==> config.mk <==
export PLATFORM = ihp-sg13g2
export DESIGN_NAME = keypad_key_fifo
export DESIGN_NICKNAME = d
export VERILOG_FILES = /design/src/rtl/keypad_pkg.sv /design/src/rtl/sync_fifo_fwft.sv /design/src/rtl/keypad_key_fifo.sv
export SDC_FILE = /design/constraint.sdc
export NUM_CORES = 1
export LEC_CHECK = 0
export ABC_AREA = 1
export BUFFER_PORTS_ARGS = -buffer_cell sg13g2_buf_2
export CAP_MARGIN = 25
export CORE_UTILIZATION = 35
export DETAILED_ROUTE_END_ITERATION = 8
export GPL_ROUTABILITY_DRIVEN = 0
export PLACE_DENSITY_LB_ADDON = 0.08
export SETUP_SLACK_MARGIN = 0.1
export SLEW_MARGIN = 30
export SYNTH_ARGS = -nofsm -noshare
export SYNTH_HDL_FRONTEND = slang
export SYNTH_SLANG_ARGS = --single-unit
export TNS_END_PERCENT = 10
==> constraint.sdc <==
create_clock -name clk -period 1.25 [get_ports clk]
set_input_delay 0.25 -clock clk [delete_from_list [all_inputs] [get_ports clk]]
set_output_delay 0.25 -clock clk [all_outputs]
set_load 0.02 [all_outputs]
==> src/rtl/keypad_pkg.sv <==
// Shared keypad definitions: key-code constants, the 4x4 layout lookup and
// the one-cold legality check used when decoding scanner coordinates.
package keypad_pkg;

  localparam logic [3:0] KEY_STAR = 4'hE;
  localparam logic [3:0] KEY_HASH = 4'hF;

  // Exactly one bit low: the inverted nibble is a nonzero power of two.
  function automatic logic is_one_cold(input logic [3:0] n);
    logic [3:0] inv;
    inv = ~n;
    return (inv != 4'h0) && ((inv & (inv - 4'h1)) == 4'h0);
  endfunction

  // Index of the low bit, counted from the MSB (bit 3 low -> 0).
  function automatic logic [1:0] cold_idx(input logic [3:0] n);
    logic [1:0] idx;
    case (n)
      4'b0111: idx = 2'd0;
      4'b1011: idx = 2'd1;
      4'b1101: idx = 2'd2;
      default: idx = 2'd3;
    endcase
    return idx;
  endfunction

  // Rows: 1 2 3 A / 4 5 6 B / 7 8 9 C / * 0 # D
  function automatic logic [3:0] key_code(input logic [1:0] row, input logic [1:0] col);
    logic [3:0] code;
    case ({row, col})
      4'h0: code = 4'h1;
      4'h1: code = 4'h2;
      4'h2: code = 4'h3;
      4'h3: code = 4'hA;
      4'h4: code = 4'h4;
      4'h5: code = 4'h5;
      4'h6: code = 4'h6;
      4'h7: code = 4'hB;
      4'h8: code = 4'h7;
      4'h9: code = 4'h8;
      4'hA: code = 4'h9;
      4'hB: code = 4'hC;
      4'hC: code = KEY_STAR;
      4'hD: code = 4'h0;
      4'hE: code = KEY_HASH;
      default: code = 4'hD;
    endcase
    return code;
  endfunction

endpackage

==> src/rtl/sync_fifo_fwft.sv <==
// First-word-fall-through FIFO; the head word is visible on rd_data whenever
// the FIFO is non-empty. Pops while empty are ignored.
module sync_fifo_fwft #(
  parameter int WIDTH = 4,
  parameter int DEPTH = 8,
  parameter int CNT_W = $clog2(DEPTH) + 1
) (
  input  logic             clk,
  input  logic             rst_n,
  input  logic             wr_en,
  input  logic [WIDTH-1:0] wr_data,
  input  logic             rd_en,
  output logic [WIDTH-1:0] rd_data,
  output logic             empty,
  output logic             full,
  output logic [CNT_W-1:0] count
);

  localparam int PTR_W = $clog2(DEPTH);

  logic [PTR_W-1:0] wr_ptr_q, wr_ptr_d, rd_ptr_q, rd_ptr_d;
  logic [CNT_W-1:0] count_q, count_d;
  logic [WIDTH-1:0] mem_q [DEPTH];
  logic [WIDTH-1:0] mem_d [DEPTH];
  logic             push, pop;

  assign empty   = (count_q == '0);
  assign full    = (count_q == CNT_W'(DEPTH));
  assign count   = count_q;
  assign rd_data = empty ? '0 : mem_q[rd_ptr_q];

  always_comb begin
    pop      = rd_en & ~empty;
    push     = wr_en & (~full | pop);
    wr_ptr_d = wr_ptr_q;
    rd_ptr_d = rd_ptr_q;
    count_d  = count_q;
    mem_d    = mem_q;
    if (push) begin
      mem_d[wr_ptr_q] = wr_data;
      wr_ptr_d        = wr_ptr_q + PTR_W'(1);
    end
    if (pop) rd_ptr_d = rd_ptr_q + PTR_W'(1);
    case ({push, pop})
      2'b10:   count_d = count_q + CNT_W'(1);
      2'b01:   count_d = count_q - CNT_W'(1);
      default: count_d = count_q;
    endcase
  end

  always_ff @(posedge clk or negedge rst_n) begin
    if (!rst_n) begin
      wr_ptr_q <= '0;
      rd_ptr_q <= '0;
      count_q  <= '0;
    end else begin
      wr_ptr_q <= wr_ptr_d;
      rd_ptr_q <= rd_ptr_d;
      count_q  <= count_d;
    end
  end

  // Storage needs no reset: rd_data is masked while empty.
  always_ff @(posedge clk) begin
    mem_q <= mem_d;
  end

endmodule

==> src/rtl/keypad_key_fifo.sv <==
// Keypad press decoder feeding a FWFT key FIFO with sticky overflow.
// Define KEYPAD_NUM_ACCUM_EN to add the decimal number-entry accumulator.
module keypad_key_fifo
  import keypad_pkg::*;
#(
  parameter int DEPTH = 8,
  parameter int CNT_W = $clog2(DEPTH) + 1
) (
`ifdef KEYPAD_NUM_ACCUM_EN
  output logic [31:0]      num_data,
  output logic             num_valid,
  input  logic             num_ack,
`endif
  input  logic             clk,
  input  logic             rst_n,
  input  logic [7:0]       key_coord,
  input  logic             rd_en,
  output logic [3:0]       rd_data,
  output logic             empty,
  output logic             full,
  output logic [CNT_W-1:0] count,
  output logic             overflow,
  input  logic             clr_ovf,
  output logic             invalid_key
);

  logic       dec_vld_q, dec_vld_d;
  logic [3:0] dec_code_q, dec_code_d;
  logic       inv_q, inv_d;
  logic       ovf_q, ovf_d;
  logic       legal, press, wr_en, drop;

  always_comb begin
    press      = |key_coord;
    legal      = is_one_cold(key_coord[7:4]) & is_one_cold(key_coord[3:0]);
    dec_vld_d  = press & legal;
    inv_d      = press & ~legal;
    dec_code_d = key_code(cold_idx(key_coord[3:0]), cold_idx(key_coord[7:4]));
    // A full FIFO still accepts the push when the same cycle pops.
    wr_en      = dec_vld_q & (~full | rd_en);
    drop       = dec_vld_q & full & ~rd_en;
    ovf_d      = ovf_q;
    if (clr_ovf) ovf_d = 1'b0;
    if (drop)    ovf_d = 1'b1;
  end

  always_ff @(posedge clk or negedge rst_n) begin
    if (!rst_n) begin
      dec_vld_q  <= 1'b0;
      dec_code_q <= '0;
      inv_q      <= 1'b0;
      ovf_q      <= 1'b0;
    end else begin
      dec_vld_q  <= dec_vld_d;
      dec_code_q <= dec_code_d;
      inv_q      <= inv_d;
      ovf_q      <= ovf_d;
    end
  end

  assign overflow    = ovf_q;
  assign invalid_key = inv_q;

  sync_fifo_fwft #(.WIDTH(4), .DEPTH(DEPTH), .CNT_W(CNT_W)) u_fifo (
    .clk     (clk),
    .rst_n   (rst_n),
    .wr_en   (wr_en),
    .wr_data (dec_code_q),
    .rd_en   (rd_en),
    .rd_data (rd_data),
    .empty   (empty),
    .full    (full),
    .count   (count)
  );

`ifdef KEYPAD_NUM_ACCUM_EN
  logic [31:0] acc_q, acc_d, num_data_q, num_data_d;
  logic        num_valid_q, num_valid_d;

  // Runs off the decode stage, so keys dropped by a full FIFO still count.
  always_comb begin
    acc_d       = acc_q;
    num_data_d  = num_data_q;
    num_valid_d = num_valid_q;
    if (num_ack) num_valid_d = 1'b0;
    if (dec_vld_q) begin
      if (dec_code_q == KEY_STAR) begin
        acc_d = '0;
      end else if (dec_code_q == KEY_HASH) begin
        num_data_d  = acc_q;
        num_valid_d = 1'b1;
        acc_d       = '0;
      end else if (dec_code_q <= 4'h9) begin
        acc_d = (acc_q << 3) + (acc_q << 1) + {28'h0, dec_code_q};
      end
    end
  end

  always_ff @(posedge clk or negedge rst_n) begin
    if (!rst_n) begin
      acc_q       <= '0;
      num_data_q  <= '0;
      num_valid_q <= 1'b0;
    end else begin
      acc_q       <= acc_d;
      num_data_q  <= num_data_d;
      num_valid_q <= num_valid_d;
    end
  end

  assign num_data  = num_data_q;
  assign num_valid = num_valid_q;
`endif

endmodule

Word-level counts from Yosys, hierarchy flattened --
Memory sizes are Yosys's and may differ from the RTL's. A register that Yosys moved wholly into a read port is not among the register bits. Index checks and enable logic that the tools add are counted.
Storage, ports and cells: register bits after elaboration 45, memory bits (read-only) 64, bits of input ports 12, output and inout bits 12, word-level logic and storage cells 77, memories 1
Memory list:
- (no name shown) | depth 16, width 4, read ports 1, clocked after memory_dff 1, write ports 0, RTL line keypad_pkg.sv:30 | case ({row, col})
Cells by class: add/sub/neg operators 6, $lt $le $gt $ge 3, eq/ne operators 9, multiplexer cells 12, bitwise gates (word level) 20, reductions and logical operators 12
Operators by type and width (count):
- bitwise mux 32 bit | 1
- == test 4 bit, second input constant | 5
- two-way mux 4 bit | 4
- binary-select mux 4 bit (select 3 bit) | 1
- demux 4 bit (select 3 bit) | 1
- zero test 4 bit | 3
- case mux 2 bit (3 select lines) | 2
- subtractor 4 x 1 -> 4 bit, second input constant | 3
- AND 1 bit | 8
- AND 4 bit | 2
- == test 4 x 3 -> 1 bit, second input constant | 2
- >= comparator 4 bit, second input constant | 2
- NOT 3 -> 4 bit | 2
- NOT 4 bit | 2
- case mux 4 bit (2 select lines) | 1
- nonzero test 4 bit | 2
- OR reduction 8 bit | 1
- adder 3 x 1 -> 3 bit, second input constant | 2
- adder 4 x 1 -> 4 bit, second input constant | 1
- < comparator 4 x 1 -> 1 bit, second input constant | 1
- NOT 1 bit | 4
- nonzero test 2 bit | 2
- logical AND 1 bit | 3
- == test 2 x 1 -> 1 bit, second input constant | 1
- other kinds (4) | 6

Depth between registers and ports, before layout --
Gate-level depths: netlist of the first run.
word-level depth 8, mapped depth 9, depth with buffers taken out 9

Cells and area by module --
A second synthesis of the first run with hierarchy kept.
Second synthesis, totals: cells, all modules 303, area, all modules 4584.9 um^2
Modules (own cells, without submodules):
- sync_fifo_fwft | instances 1, cells each 233, area an instance 3715.8 um^2, seq. area each 2057.5 um^2
- keypad_key_fifo | instances 1, cells each 70, area an instance 869.1 um^2, seq. area each 342.9 um^2

Least setup slack after synthesis of the first run --
Ideal clock, no wire load.
path type register to register, start point register u_fifo.count_q[0], in the netlist u_fifo.count[0], end point register u_fifo.count_q[3], in the netlist u_fifo.count[3], setup time 0.125 ns, data arrival time 1.059 ns, required time 1.125 ns, slack 0.066 ns, stages on the path, launching flop included 8, buffers on the path 0, clock period less this slack 1.184 ns, cells stage by stage dfrbpq_1 nor2_2 nand3_1 nand2_2 inv_2 o21ai_1 nand3_1 xnor2_1
On the way: word-level cells in the longest chain between the ends 7, elaborated cells on any way between the ends 15, those cells by class add/sub: 2; eq/ne: 3; mux: 1; bitwise: 7; reduce/logical: 2
RTL lines:
- from (decl) | RTL line sync_fifo_fwft.sv:22 | logic [CNT_W-1:0] count_q, count_d;
- from (signal assigned) | RTL line sync_fifo_fwft.sv:59 | count_q <= count_d;
- == test 4 bit or zero test 4 bit (tied branches) | RTL line sync_fifo_fwft.sv:28, sync_fifo_fwft.sv:27
- NOT 1 bit, on equally long branches | RTL line sync_fifo_fwft.sv:34, keypad_key_fifo.sv:40, sync_fifo_fwft.sv:33
- OR 1 bit or AND 1 bit (tied branches) | RTL line keypad_key_fifo.sv:40, sync_fifo_fwft.sv:33
- AND 1 bit or OR 1 bit (tied branches) | RTL line keypad_key_fifo.sv:40, sync_fifo_fwft.sv:34
- AND 1 bit | RTL line sync_fifo_fwft.sv:34 | push = wr_en & (~full | pop);
- == test 2 x 1 -> 1 bit or == test 2 bit (tied branches) | RTL line sync_fifo_fwft.sv:44 | case ({push, pop})
- case mux 4 bit (2 select lines) or nonzero test 2 bit (tied branches)
Parallel ways exist; a longest one is shown, timed or not. A chain may end at the register's enable or synchronous reset.

Worst setup path after layout of the first run --
start point register u_fifo.rd_ptr_q[0], end point output port rd_data[0]
On the way: word-level cells in the longest chain between the ends 5
RTL lines:
- from (decl) | RTL line sync_fifo_fwft.sv:21 | logic [PTR_W-1:0] wr_ptr_q, wr_ptr_d, rd_ptr_q, rd_ptr_d;
- from (signal assigned) | RTL line sync_fifo_fwft.sv:58 | rd_ptr_q <= rd_ptr_d;
- NOT 3 -> 4 bit (implied by the code) | RTL line sync_fifo_fwft.sv:30 | assign rd_data = empty ? '0 : mem_q[rd_ptr_q];
- binary-select mux 4 bit (select 3 bit) | RTL line sync_fifo_fwft.sv:30
- two-way mux 4 bit (implied by the code) (2 in a row) | RTL line sync_fifo_fwft.sv:30
- two-way mux 4 bit | RTL line sync_fifo_fwft.sv:30
- to (decl) | RTL line keypad_key_fifo.sv:18 | output logic [3:0] rd_data,
No other way between the ends. The select of a mux whose other input is x is not followed.

==> Flow_metrics.wiki, run 1 <==
{| class="wikitable"
! Metric !! Value
|-
| Sw Ratio || 27.3%
|-
| Worst EP required || 1.00 ns
|-
| Final TNS setup || -0.168 ns
|-
| GRT overflow || 0
|-
| Peak VDD IR || 8.53 mV
|-
| Final routed wire length divided by cell count || 20.5 um
|-
| Syn Inst Count || 283
|-
| Global routing usage summed across all routing layers || 5.21%
|-
| Startpoint type of the worst setup path || register
|-
| Predominant post-synthesis flop cell || dfrbpq_1
|-
| Critical Path Fanout Max || 8
|-
| Pins over their fanout limit || 0
|-
| Placed insts || 355
|-
| Count of non-filler cells in the finished layout || 372
|-
| Worst clock skew on the final layout || 0.00460 ns
|-
| Largest net degree at the start of global routing || 9
|-
| Highest attainable clock frequency || 0.766 GHz
|-
| End of the worst register-to-register path || u_fifo.count[1]$_DFFE_PN0P_
|-
| Wire length of the first global-routing pass || 12400 um
|-
| Final WL || 7640 um
|-
| Area of the die || 21800 um2
|-
| Total non-filler cell area in the finished layout || 5400 um2
|-
| Worst Setup Slack, final || -0.0555 ns
|-
| Final core utilization || 43.9%
|-
| Area taken by flip-flops and latches || 2410 um2
|-
| Number of buffers on the longest clock path || 2
|-
| Iteration-0 DRC count of the detailed router || 86
|-
| Core region area || 12300 um2
|-
| Number of standard-cell rows in the floorplan || 29
|-
| Slew margin rel. || 88.8%
|-
| Cell at the root of the clock tree || buf_4
|-
| Floorplan die width || 148 um
|-
| Clock slew at the register clock pins of the worst setup and hold paths || 0.05 ns
|-
| Vias || 1974
|-
| Power dissipated by switching net loads || 1.39 mW
|-
| Synthesized area per cell || 15.7 um2
|-
| Number of top-level pins || 24
|-
| Slew Limit Fails || 0
|-
| Detailed placement HPWL || 5790 um
|-
| TritonCTS clock tree || done
|-
| Fin Hold WS || 0.201 ns
|-
| # DRC || 0
|-
| Tap cell instance count || 0
|-
| Endpoint kind of the worst setup timing path || output pin
|-
| Fraction of layout cells with a size suffix above 1 || 18.5%
|-
| Post-detailed-route count of antenna-violating nets || 0
|-
| Final worst path period share || 104%
|-
| R2R depth || 7
|-
| Hold violation total from the final report || 0
|-
| Worst-case register-to-register setup slack || 0.14 ns
|-
| Hold path start || clr_ovf
|-
| Number of global-route vias before repair || 2104
|-
| Starting Density || 36.1%
|-
| Combinational share of power || 29.4%
|-
| Post-synthesis sequential element count || 49
|-
| Leakage power figure || 455 nW
|-
| # nets final || 379
|-
| Fill cells || 769
|-
| Result of the run || finished, violations left
|-
| Synth top area share || 54.1%
|-
| Number of detailed-routing iterations run before antenna repair || 4
|-
| Type of the most critical hold path || input port to register
|-
| Areal power density over the cells || 946 nW/um2
|-
| Int Pwr || 3.71 mW
|-
| Layout overhead on the synthesized area || 21.6%
|-
| Clock latency reported for the late side of the worst-skew pair || 0.24 ns
|-
| Arrival time at the worst endpoint || 1.06 ns
|-
| Origin of the critical flop-to-flop path || u_fifo.count[2]$_DFFE_PN0P_
|-
| H-tree Lvls || 3
|-
| Number of cells on the worst hold path || 3
|-
| Sequential-to-total area share from yosys stat || 54.1%
|-
| Antenna Cells || 0
|-
| Time the worst path needs with I/O delays and setup || 1.31 ns
|-
| Overall power || 5.11 mW
|-
| Max-capacitance violation count || 0
|-
| Netlist area before placement || 4440 um2
|-
| Worst hold endpoint || overflow$_DFFE_PN0P_
|-
| Number of distinct library cells after synthesis || 25
|-
| Setup-failing EPs final || 4
|-
| Violated checks || setup timing
|-
| Via density per instance || 5.31
|-
| Synth top area cells || dfrbpq_1 54%, a21oi_1 7.4%, nor2_1 5.9%
|-
| Area of combinational cells with multiple inputs || 1840 um2
|-
| Number of warnings reported in the yosys synthesis log || 1
|-
| Sequential share of power || 58.0%
|-
| Port bufs || 23
|-
| Pre-CTS setup slack || 0.0951 ns
|-
| Total clock buffers created by CTS || 9
|-
| Critical path class || register to output pin
|-
| Part of the power in the clock network || 12.6%
|-
| Antenna violations before repair || 0
|-
| Instance area after placement || 5140 um2
|-
| Biggest area consumer among synthesized cells || dfrbpq_1
|-
| Pin slew with the least headroom to its limit || 0.281 ns
|-
| Die extent in y || 148 um
|-
| CTS sink count || 49
|-
| Unrepaired setup endpoints after global routing || yes
|}
## registers in the layout, summed over array words and instances (netlist names)
signal	count
u_fifo.count	4
u_fifo.mem_q	32
overflow	1
u_fifo.wr_ptr_q	3
invalid_key	1
dec_vld_q	1
dec_code_q	4
u_fifo.rd_ptr_q	3
## kinds of logic (layout without fill, tap and decap cells)
kind of cell / after synthesis / in the layout / share of synthesized area [%]
buffers and inverters: 38 / 96 / 4.90
XOR/XNOR: 11 / 11 / 3.60
flip-flops: 49 / 49 / 54.1
other: 1 / 32 / 0.163
AND/OR/NAND/NOR: 117 / 117 / 23.4
AO/OA/AOI/OAI: 67 / 67 / 13.9
## worst max-delay path: stages, from the launching register on
cell,delay (ns)
dfrbpq_2,0.20
buf_8,0.09
buf_1,0.07
o21ai_1,0.15
nand3_1,0.11
and3_1,0.10
buf_2,0.09
## layer usage
metal   wire length, um  track usage, %  up-vias  share of wire [%]
Metal2             3960            11.8      842                 52
Metal3             3630            9.32       14                 48
Metal4               46               0        0               0.60
Metal5                0               0        -                  0
Metal1                -               -     1118                  -
## layout make-up
cell class                 instances  area share (%)
timing repair buffer              46            10.4
inverter                          34            3.53
clock inverter                     7           0.706
clock buffer                       9            2.42
tie                               32            4.30
multi-input combinational        195            34.1
sequential                        49            44.6
## how the worst max path moves through the flow
| stage | start | to | slack [ns] | cells past startpoint |
|---|---|---|---|---|
| final | u_fifo.rd_ptr_q[0]$_DFFE_PN0P_ | rd_data[0] | -0.06 | 6 |
| after global routing | u_fifo.rd_ptr_q[0]$_DFFE_PN0P_ | rd_data[1] | -0.17 | 7 |
| after CTS | u_fifo.rd_ptr_q[0]$_DFFE_PN0P_ | rd_data[3] | -0.11 | 7 |
| after detailed placement | u_fifo.count[2]$_DFFE_PN0P_ | u_fifo.count[1]$_DFFE_PN0P_ | 0.1 | 8 |
| after global placement | u_fifo.rd_ptr_q[0]$_DFFE_PN0P_ | rd_data[3] | 0.11 | 7 |
| after floorplan | u_fifo.count[1]$_DFFE_PN0P_ | u_fifo.count[3]$_DFFE_PN0P_ | 0.11 | 7 |
## synth_stat cells, types with 4 or more instances
master     n
o21ai_1   26
nand3_1   13
nor3_2     7
nor2b_1    4
a22oi_1    5
xnor2_1   10
and3_1     6
dfrbpq_1  49
buf_1      4
nand2_1   33
nor2_1    36
inv_1     32
a21oi_1   36
## layout by cell type, fill, tap and decap left out, drive strengths merged
master   n
buf     55
dfrbpq  49
inv     41
nor2    37
nand2   36
a21oi   36
tiehi   32
o21ai   26
nand3   13
xnor2   10
nor3    10
and3     6
a22oi    5
nor2b    4
nand2b   4
nand3b   3
nand4    2
or2      1
nor4     1
xor2     1
## what timing repair did
action	CTS	global route
endpoints found under the hold margin	0	0
endpoints found under the setup margin	7	30
resized for setup	6	11
pin swaps	3	11
hold buffers	0	0
setup buffers	1	0
## power by group through the flow
| stage | Sequential, mW | Clock [mW] | Combinational [mW] |
|---|---|---|---|
| after detailed placement | 2.99 | 0 | 1.37 |
| final | 2.96 | 0.646 | 1.50 |
| after global routing | 3.00 | 0.748 | 1.69 |
| after CTS | 2.96 | 0.677 | 1.41 |
| after floorplan | 2.96 | 0 | 0.877 |
| after global placement | 2.98 | 0 | 1.37 |
No activity file was read; power rests on OpenSTA's default activity.
==> inputs of run 2 (changes only) <==
==> constraint.sdc (replaced) <==
create_clock -name clk -period 1.25 [get_ports clk]
set_input_delay 0.1875 -clock clk [delete_from_list [all_inputs] [get_ports clk]]
set_output_delay 0.1875 -clock clk [all_outputs]
set_load 0.02 [all_outputs]
==> run 2 against run 1 <==
Effect of this change:
- the run now ends clean
- wire length increased by 1.4%
- via count increased by 3.1%
- power increased by 3.0%
- setup slack improved by 0.067 ns
- clock skew about the same
- sequential share of layout area decreased by 0.13 points
- flip-flop and latch count unchanged
- fmax increased by 5.4%
- first-iteration DRC count decreased by 13%
- critical path depth increased by 2
- global-route usage about the same
==> Flow_metrics.wiki, run 2 (synthesis results as in run 1) <==
{| class="wikitable"
! Metric !! Value
|-
| Pins over their fanout limit || 0 (unchanged)
|-
| Number of standard-cell rows in the floorplan || 29 (unchanged)
|-
| Routed wire length on Metal4 || 112 um (+140%)
|-
| Fin Hold WS || 0.132 ns (-0.0689 ns)
|-
| GRT overflow || 0 (unchanged)
|-
| Instance area after placement || 5030 um2 (-2.2%)
|-
| Layout overhead on the synthesized area || 22.0%
|-
| Starting Density || 36.1% (unchanged)
|-
| H-tree Lvls || 3 (unchanged)
|-
| Total clock buffers created by CTS || 9 (unchanged)
|-
| Die extent in y || 148 um (unchanged)
|-
| Pin slew with the least headroom to its limit || 0.264 ns (-0.0172 ns)
|-
| Result of the run || finished clean
|-
| Critical path class || register to output pin
|-
| Metal2 routed wirelength after detailed routing || 4020 um (+1.5%)
|-
| Leakage power figure || 451 nW (-0.85%)
|-
| Startpoint type of the worst setup path || register
|-
| Areal power density over the cells || 971 nW/um2 (+2.7%)
|-
| Number of flip-flops in the largest register || 32 (unchanged)
|-
| Antenna Cells || 0 (unchanged)
|-
| Max-capacitance violation count || 0 (unchanged)
|-
| Clock latency reported for the late side of the worst-skew pair || 0.24 ns (about the same)
|-
| Clock slew at the register clock pins of the worst setup and hold paths || 0.05 ns (about the same)
|-
| Fraction of layout cells with a size suffix above 1 || 19.3% (+0.70 points)
|-
| Sum of Metal3 wire segment lengths after detailed routing || 3610 um (-0.58%)
|-
| Floorplan die width || 148 um (unchanged)
|-
| # DRC || 0 (unchanged)
|-
| Slew margin rel. || 89.5% (+0.68 points)
|-
| Wire length of the first global-routing pass || 12500 um (+0.70%)
|-
| Commonest non-fill, non-tap cell in the layout || dfrbpq_1
|-
| Final worst path period share || 99.1% (-5.4 points)
|-
| Number of detailed-routing iterations run before antenna repair || 4 (unchanged)
|-
| Detailed placement HPWL || 5930 um (+2.4%)
|-
| Arrival time at the worst endpoint || 1.05 ns (about the same)
|-
| Hold violation total from the final report || 0 (unchanged)
|-
| Post-CTS Hold Buffers || 0 (unchanged)
|-
| Number of top-level pins || 24 (unchanged)
|-
| Cell at the root of the clock tree || buf_4
|-
| Type of the most critical hold path || input port to asynchronous set/reset pin
|-
| Number of buffers on the longest clock path || 2 (unchanged)
|-
| Final WL || 7740 um (+1.4%)
|-
| Number of global-route vias before repair || 2073 (-1.5%)
|-
| TritonCTS clock tree || done
|-
| Port bufs || 23 (unchanged)
|-
| Slew Limit Fails || 0 (unchanged)
|-
| CTS sink count || 49 (unchanged)
|-
| Post-detailed-route count of antenna-violating nets || 0 (unchanged)
|-
| Area of the die || 21800 um2 (unchanged)
|-
| Global routing usage summed across all routing layers || 5.20% (-0.014 points)
|-
| Critical Path Fanout Max || 8 (unchanged)
|-
| Largest net degree at the start of global routing || 9 (unchanged)
|-
| Setup-failing EPs final || 0 (-4)
|-
| Worst clock skew on the final layout || 0.00412 ns (-0.000484 ns)
|-
| Antenna violations before repair || 0 (unchanged)
|-
| Worst EP required || 1.06 ns (+0.06 ns)
|-
| Total non-filler cell area in the finished layout || 5420 um2 (+0.30%)
|-
| Time the worst path needs with I/O delays and setup || 1.24 ns (-0.0674 ns)
|-
| Highest attainable clock frequency || 0.808 GHz (+5.4%)
|-
| Iteration-0 DRC count of the detailed router || 75 (-13%)
|-
| Endpoint kind of the worst setup timing path || output pin
|-
| Core region area || 12300 um2 (unchanged)
|-
| Final routed wire length divided by cell count || 20.7 um (+0.85%)
|-
| Leading cell types in the layout, fill and taps excluded || 46 x dfrbpq_1, 38 x inv_1, 35 x nor2_1, 34 x a21oi_1, 32 x tiehi
|-
| Vias || 2035 (+3.1%)
|-
| Register containing the most flip-flops in the final layout || u_fifo.mem_q
|-
| Tap cell instance count || 0 (unchanged)
|-
| Via density per instance || 5.44 (+2.5%)
|-
| # nets final || 381 (+0.53%)
|-
| Peak VDD IR || 7.06 mV (-17%)
|-
| Unrepaired setup endpoints after global routing || yes
|}
## run 2: changes by cell type in the layout (fill, tap and decap cells not counted), sizes merged
cell  delta
buf      +2
## run 2: power by group
group | internal (mW) | switching, mW
Sequential | 2.75 | 0.210
Clock | 0.282 | 0.364
Combinational | 0.814 | 0.840
## run 2: area by class of cell
cell class | count | area, um2
clock inverter | 7 | 38.1
inverter | 34 | 194
fill | 782 | 6900
sequential | 49 | 2410
clock buffer | 9 | 131
tie | 32 | 232
multi-input combinational | 195 | 1850
timing repair buffer | 48 | 564
## run 2: critical path, cell delays in order, from the launching register on
cell,delay (ns)
dfrbpq_2,0.20
buf_8,0.09
nor2b_2,0.06
buf_8,0.09
buf_1,0.08
nand2_2,0.04
nand3_1,0.04
and3_1,0.13
buf_8,0.08
## run 2: timing repair
item / in CTS / in global routing
resized for setup: 17 / 9
pin swaps: 4 / 7
setup buffers: 3 / 4
setup endpoints to repair: 37 / 41
## run 2: stage by stage
stage	power (mW)	utilization [%]	cells	setup slack (ns)	TNS, ns
after floorplan	3.83	-	314	0.108	0
after global placement	4.33	40.8	351	0.0914	0
after detailed placement	4.34	40.8	351	0.0328	0
after CTS	5.19	43.2	370	-0.0320	-0.0826
after global routing	5.59	44.0	374	-0.0944	-0.350
final	5.26	44.0	374	0.0118	0
## run 2: final timing paths
check | from | to | slack [ns] | cells after the start
worst min register to register | u_fifo.mem_q[18]$_DFFE_PP_ | u_fifo.mem_q[18]$_DFFE_PP_ | 0.30 | 2
worst max register to register | u_fifo.count[2]$_DFFE_PN0P_ | u_fifo.mem_q[1]$_DFFE_PP_ | 0.12 | 9
worst max-delay path | u_fifo.rd_ptr_q[0]$_DFFE_PN0P_ | rd_data[2] | 0.01 | 8
min in group clk | clr_ovf | overflow$_DFFE_PN0P_ | 0.14 | 3
worst min-delay path | rst_n | u_fifo.count[2]$_DFFE_PN0P_ | 0.13 | 1
max in group asynchronous | rst_n | dec_code_q[1]$_DFF_PN0_ | 0.83 | 2
## run 2: metal layers
metal / track usage [%] / up-vias / part of all wire, %
Metal2: 12.3 / 897 / 52
Metal1: - / 1120 / -
Metal4: 0 / 0 / 1.4
Metal3: 8.88 / 18 / 47
Metal5: 0 / - / 0
==> inputs of run 3 (changes only) <==
--- a/config.mk
+++ b/config.mk
@@ -7,7 +7,8 @@
 export LEC_CHECK = 0
 export ABC_AREA = 1
 export BUFFER_PORTS_ARGS = -buffer_cell sg13g2_buf_2
-export CAP_MARGIN = 25
+export CAP_MARGIN = 20
+export CORE_ASPECT_RATIO = 0.5
 export CORE_UTILIZATION = 35
 export DETAILED_ROUTE_END_ITERATION = 8
 export GPL_ROUTABILITY_DRIVEN = 0
==> run 3 against run 2 <==
Effect of this change:
- fmax up 4.2%
- cell count up 0.27%
- non-clock buffer count up 1
- clock skew down 0.0012 ns
- setup slack better by 0.050 ns
- hold slack better by 0.063 ns
- cell area up 2.4%
- combinational power about the same
- first-iteration DRC count up 59%
- flip-flop and latch count unchanged
==> Flow_metrics.wiki, run 3 (synthesis results as in run 1) <==
{| class="wikitable"
! Metric !! Value
|-
| Int Pwr || 4.12 mW (+7.1%)
|-
| Register containing the most flip-flops in the final layout || u_fifo.mem_q
|-
| Number of standard-cell rows in the floorplan || 20 (-31%)
|-
| Areal power density over the cells || 1010 nW/um2 (+4.3%)
|-
| Starting Density || 37.0% (+0.90 points)
|-
| Highest attainable clock frequency || 0.842 GHz (+4.2%)
|-
| Sequential share of power || 53.5% (-2.8 points)
|-
| Final WL || 8050 um (+4.0%)
|-
| Hold violation total from the final report || 0 (unchanged)
|-
| End of the worst register-to-register path || u_fifo.count[3]$_DFFE_PN0P_
|-
| Part of the power in the clock network || 17.0% (+4.7 points)
|-
| Core region area || 12000 um2 (-2.4%)
|-
| Clock slew at the register clock pins of the worst setup and hold paths || 0.03 ns (-0.02 ns)
|-
| Pin slew with the least headroom to its limit || 0.265 ns (+0.00105 ns)
|-
| Slew Limit Fails || 0 (unchanged)
|-
| TritonCTS clock tree || done
|-
| Worst-case register-to-register setup slack || 0.14 ns (+0.02 ns)
|-
| Peak VDD IR || 13.4 mV (+90%)
|-
| Clock latency reported for the late side of the worst-skew pair || 0.18 ns (-0.06 ns)
|-
| R2R depth || 7 (-2)
|-
| Startpoint type of the worst setup path || register
|-
| # DRC || 0 (unchanged)
|-
| Combinational share of power || 29.5% (-1.9 points)
|-
| # nets final || 382 (+0.26%)
|-
| Detailed placement HPWL || 6200 um (+4.6%)
|-
| Time the worst path needs with I/O delays and setup || 1.19 ns (-0.0501 ns)
|-
| Max-capacitance violation count || 0 (unchanged)
|-
| Number of detailed-routing iterations run before antenna repair || 4 (unchanged)
|-
| Worst EP required || 1.06 ns (about the same)
|-
| Sw Ratio || 26.7% (-0.18 points)
|-
| Number of top-level pins || 24 (unchanged)
|-
| Number of buffers on the longest clock path || 2 (unchanged)
|-
| Final routed wire length divided by cell count || 21.5 um (+3.7%)
|-
| GRT overflow || 0 (unchanged)
|-
| Pins over their fanout limit || 0 (unchanged)
|-
| Fill cells || 726 (-7.2%)
|-
| Iteration-0 DRC count of the detailed router || 119 (+59%)
|-
| Floorplan die width || 194 um (+32%)
|-
| Fraction of layout cells with a size suffix above 1 || 20.8% (+1.5 points)
|-
| CTS sink count || 49 (unchanged)
|-
| Routed wire length on Metal4 || 73 um (-35%)
|-
| Area of combinational cells with multiple inputs || 1850 um2 (+0.20%)
|-
| Origin of the critical flop-to-flop path || u_fifo.count[1]$_DFFE_PN0P_
|-
| Layout overhead on the synthesized area || 25.0%
|-
| Leading cell types in the layout, fill and taps excluded || 43 x dfrbpq_1, 36 x inv_1, 34 x nor2_1, 33 x nand2_1
|-
| Result of the run || finished clean
|-
| Critical path class || register to output pin
|-
| Tap cell instance count || 0 (unchanged)
|-
| Area taken by flip-flops and latches || 2410 um2 (+0.23%)
|-
| Die extent in y || 115 um (-22%)
|-
| Area of the die || 22300 um2 (+2.2%)
|-
| Global routing usage summed across all routing layers || 5.22% (+0.022 points)
|-
| Final worst path period share || 95.0% (-4.0 points)
|-
| Commonest non-fill, non-tap cell in the layout || dfrbpq_1
|-
| Slew margin rel. || 89.4% (about the same)
|-
| Total clock buffers created by CTS || 9 (unchanged)
|-
| Unrepaired setup endpoints after global routing || yes
|-
| Cell at the root of the clock tree || buf_8
|-
| Worst clock skew on the final layout || 0.00288 ns (-0.00124 ns)
|-
| Critical path launch point || u_fifo.rd_ptr_q[1]$_DFFE_PN0P_
|-
| Post-detailed-route count of antenna-violating nets || 0 (unchanged)
|-
| Type of the most critical hold path || input port to asynchronous set/reset pin
|-
| Largest net degree at the start of global routing || 9 (unchanged)
|-
| Setup-failing EPs final || 0 (unchanged)
|-
| Number of flip-flops in the largest register || 32 (unchanged)
|-
| Port bufs || 23 (unchanged)
|-
| Critical Path Fanout Max || 8 (unchanged)
|-
| Sum of Metal3 wire segment lengths after detailed routing || 4200 um (+16%)
|-
| Antenna Cells || 0 (unchanged)
|-
| Number of global-route vias before repair || 2136 (+3.0%)
|-
| Vias || 2057 (+1.1%)
|-
| Endpoint kind of the worst setup timing path || output pin
|-
| Arrival time at the worst endpoint || 1.00 ns (-0.05 ns)
|-
| Wire length of the first global-routing pass || 12900 um (+3.5%)
|-
| Final core utilization || 46.2% (+2.2 points)
|-
| Metal2 routed wirelength after detailed routing || 3780 um (-6.0%)
|-
| H-tree Lvls || 3 (unchanged)
|-
| Power dissipated by switching net loads || 1.50 mW (+6.1%)
|-
| Fin Hold WS || 0.196 ns (+0.0633 ns)
|-
| Antenna violations before repair || 0 (unchanged)
|-
| Leakage power figure || 434 nW (-3.8%)
|-
| Via density per instance || 5.49 (+0.81%)
|}
==> run 3: what timing repair did <==
| item | CTS | global route |
|---|---|---|
| setup endpoints to repair | 15 | 41 |
| pin swaps | 10 | 14 |
| hold buffers | 0 | 0 |
| hold endpoints to repair | 0 | 0 |
| resized for setup | 19 | 14 |
| setup buffers | 4 | 7 |
==> run 3: worst max-delay path by stage <==
stage / end / slack [ns] / depth (start not counted)
after floorplan: u_fifo.count[3]$_DFFE_PN0P_ / 0.11 / 7
after CTS: rd_data[0] / 0.05 / 6
final: rd_data[0] / 0.06 / 6
after detailed placement: u_fifo.mem_q[16]$_DFFE_PP_ / 0.08 / 8
after global routing: rd_data[1] / -0.003 / 6
after global placement: rd_data[0] / 0.10 / 6
==> run 3: stage by stage <==
stage / power [mW] / cell area, um2 / worst slack [ns] / setup TNS, ns / instances
detailed placement: 4.31 / 5000 / 0.0813 / 0 / 348
global placement: 4.29 / 5000 / 0.104 / 0 / 348
global route: 5.93 / 5550 / -0.00342 / -0.00764 / 375
finish: 5.62 / 5550 / 0.0619 / 0 / 375
floorplan: 3.83 / 4670 / 0.108 / 0 / 314
CTS: 5.58 / 5410 / 0.0469 / 0 / 368
==> run 3: layout make-up <==
class | count | area share (%)
inverters | 34 | 3.56
tie cells | 32 | 4.19
repair buffers | 49 | 10.9
flip-flops and latches | 49 | 43.5
clock buffers | 9 | 3.83
clock inverters | 7 | 0.687
multi-input cells | 195 | 33.4
==> run 3: per-layer routing <==
layer | track usage [%] | part of all wire [%]
Metal2 | 11.3 | 47
Metal3 | 9.64 | 52
Metal4 | 0.0835 | 0.91
Metal5 | 0 | 0
==> run 3: worst max-delay path, cell delays in order, from the launching register on <==
cell	delay [ns]
dfrbpq_2	0.20
nor2b_1	0.10
buf_4	0.13
a22oi_1	0.09
nand3_1	0.07
and3_1	0.15
buf_8	0.09
==> run 3: power by group through the flow <==
stage	Clock, mW	Sequential [mW]	Combinational (mW)
finish	0.954	3.01	1.66
global route	1.03	3.05	1.85
CTS	0.975	3.00	1.60
detailed placement	0	3.02	1.29
global placement	0	3.00	1.29
floorplan	0	2.96	0.877
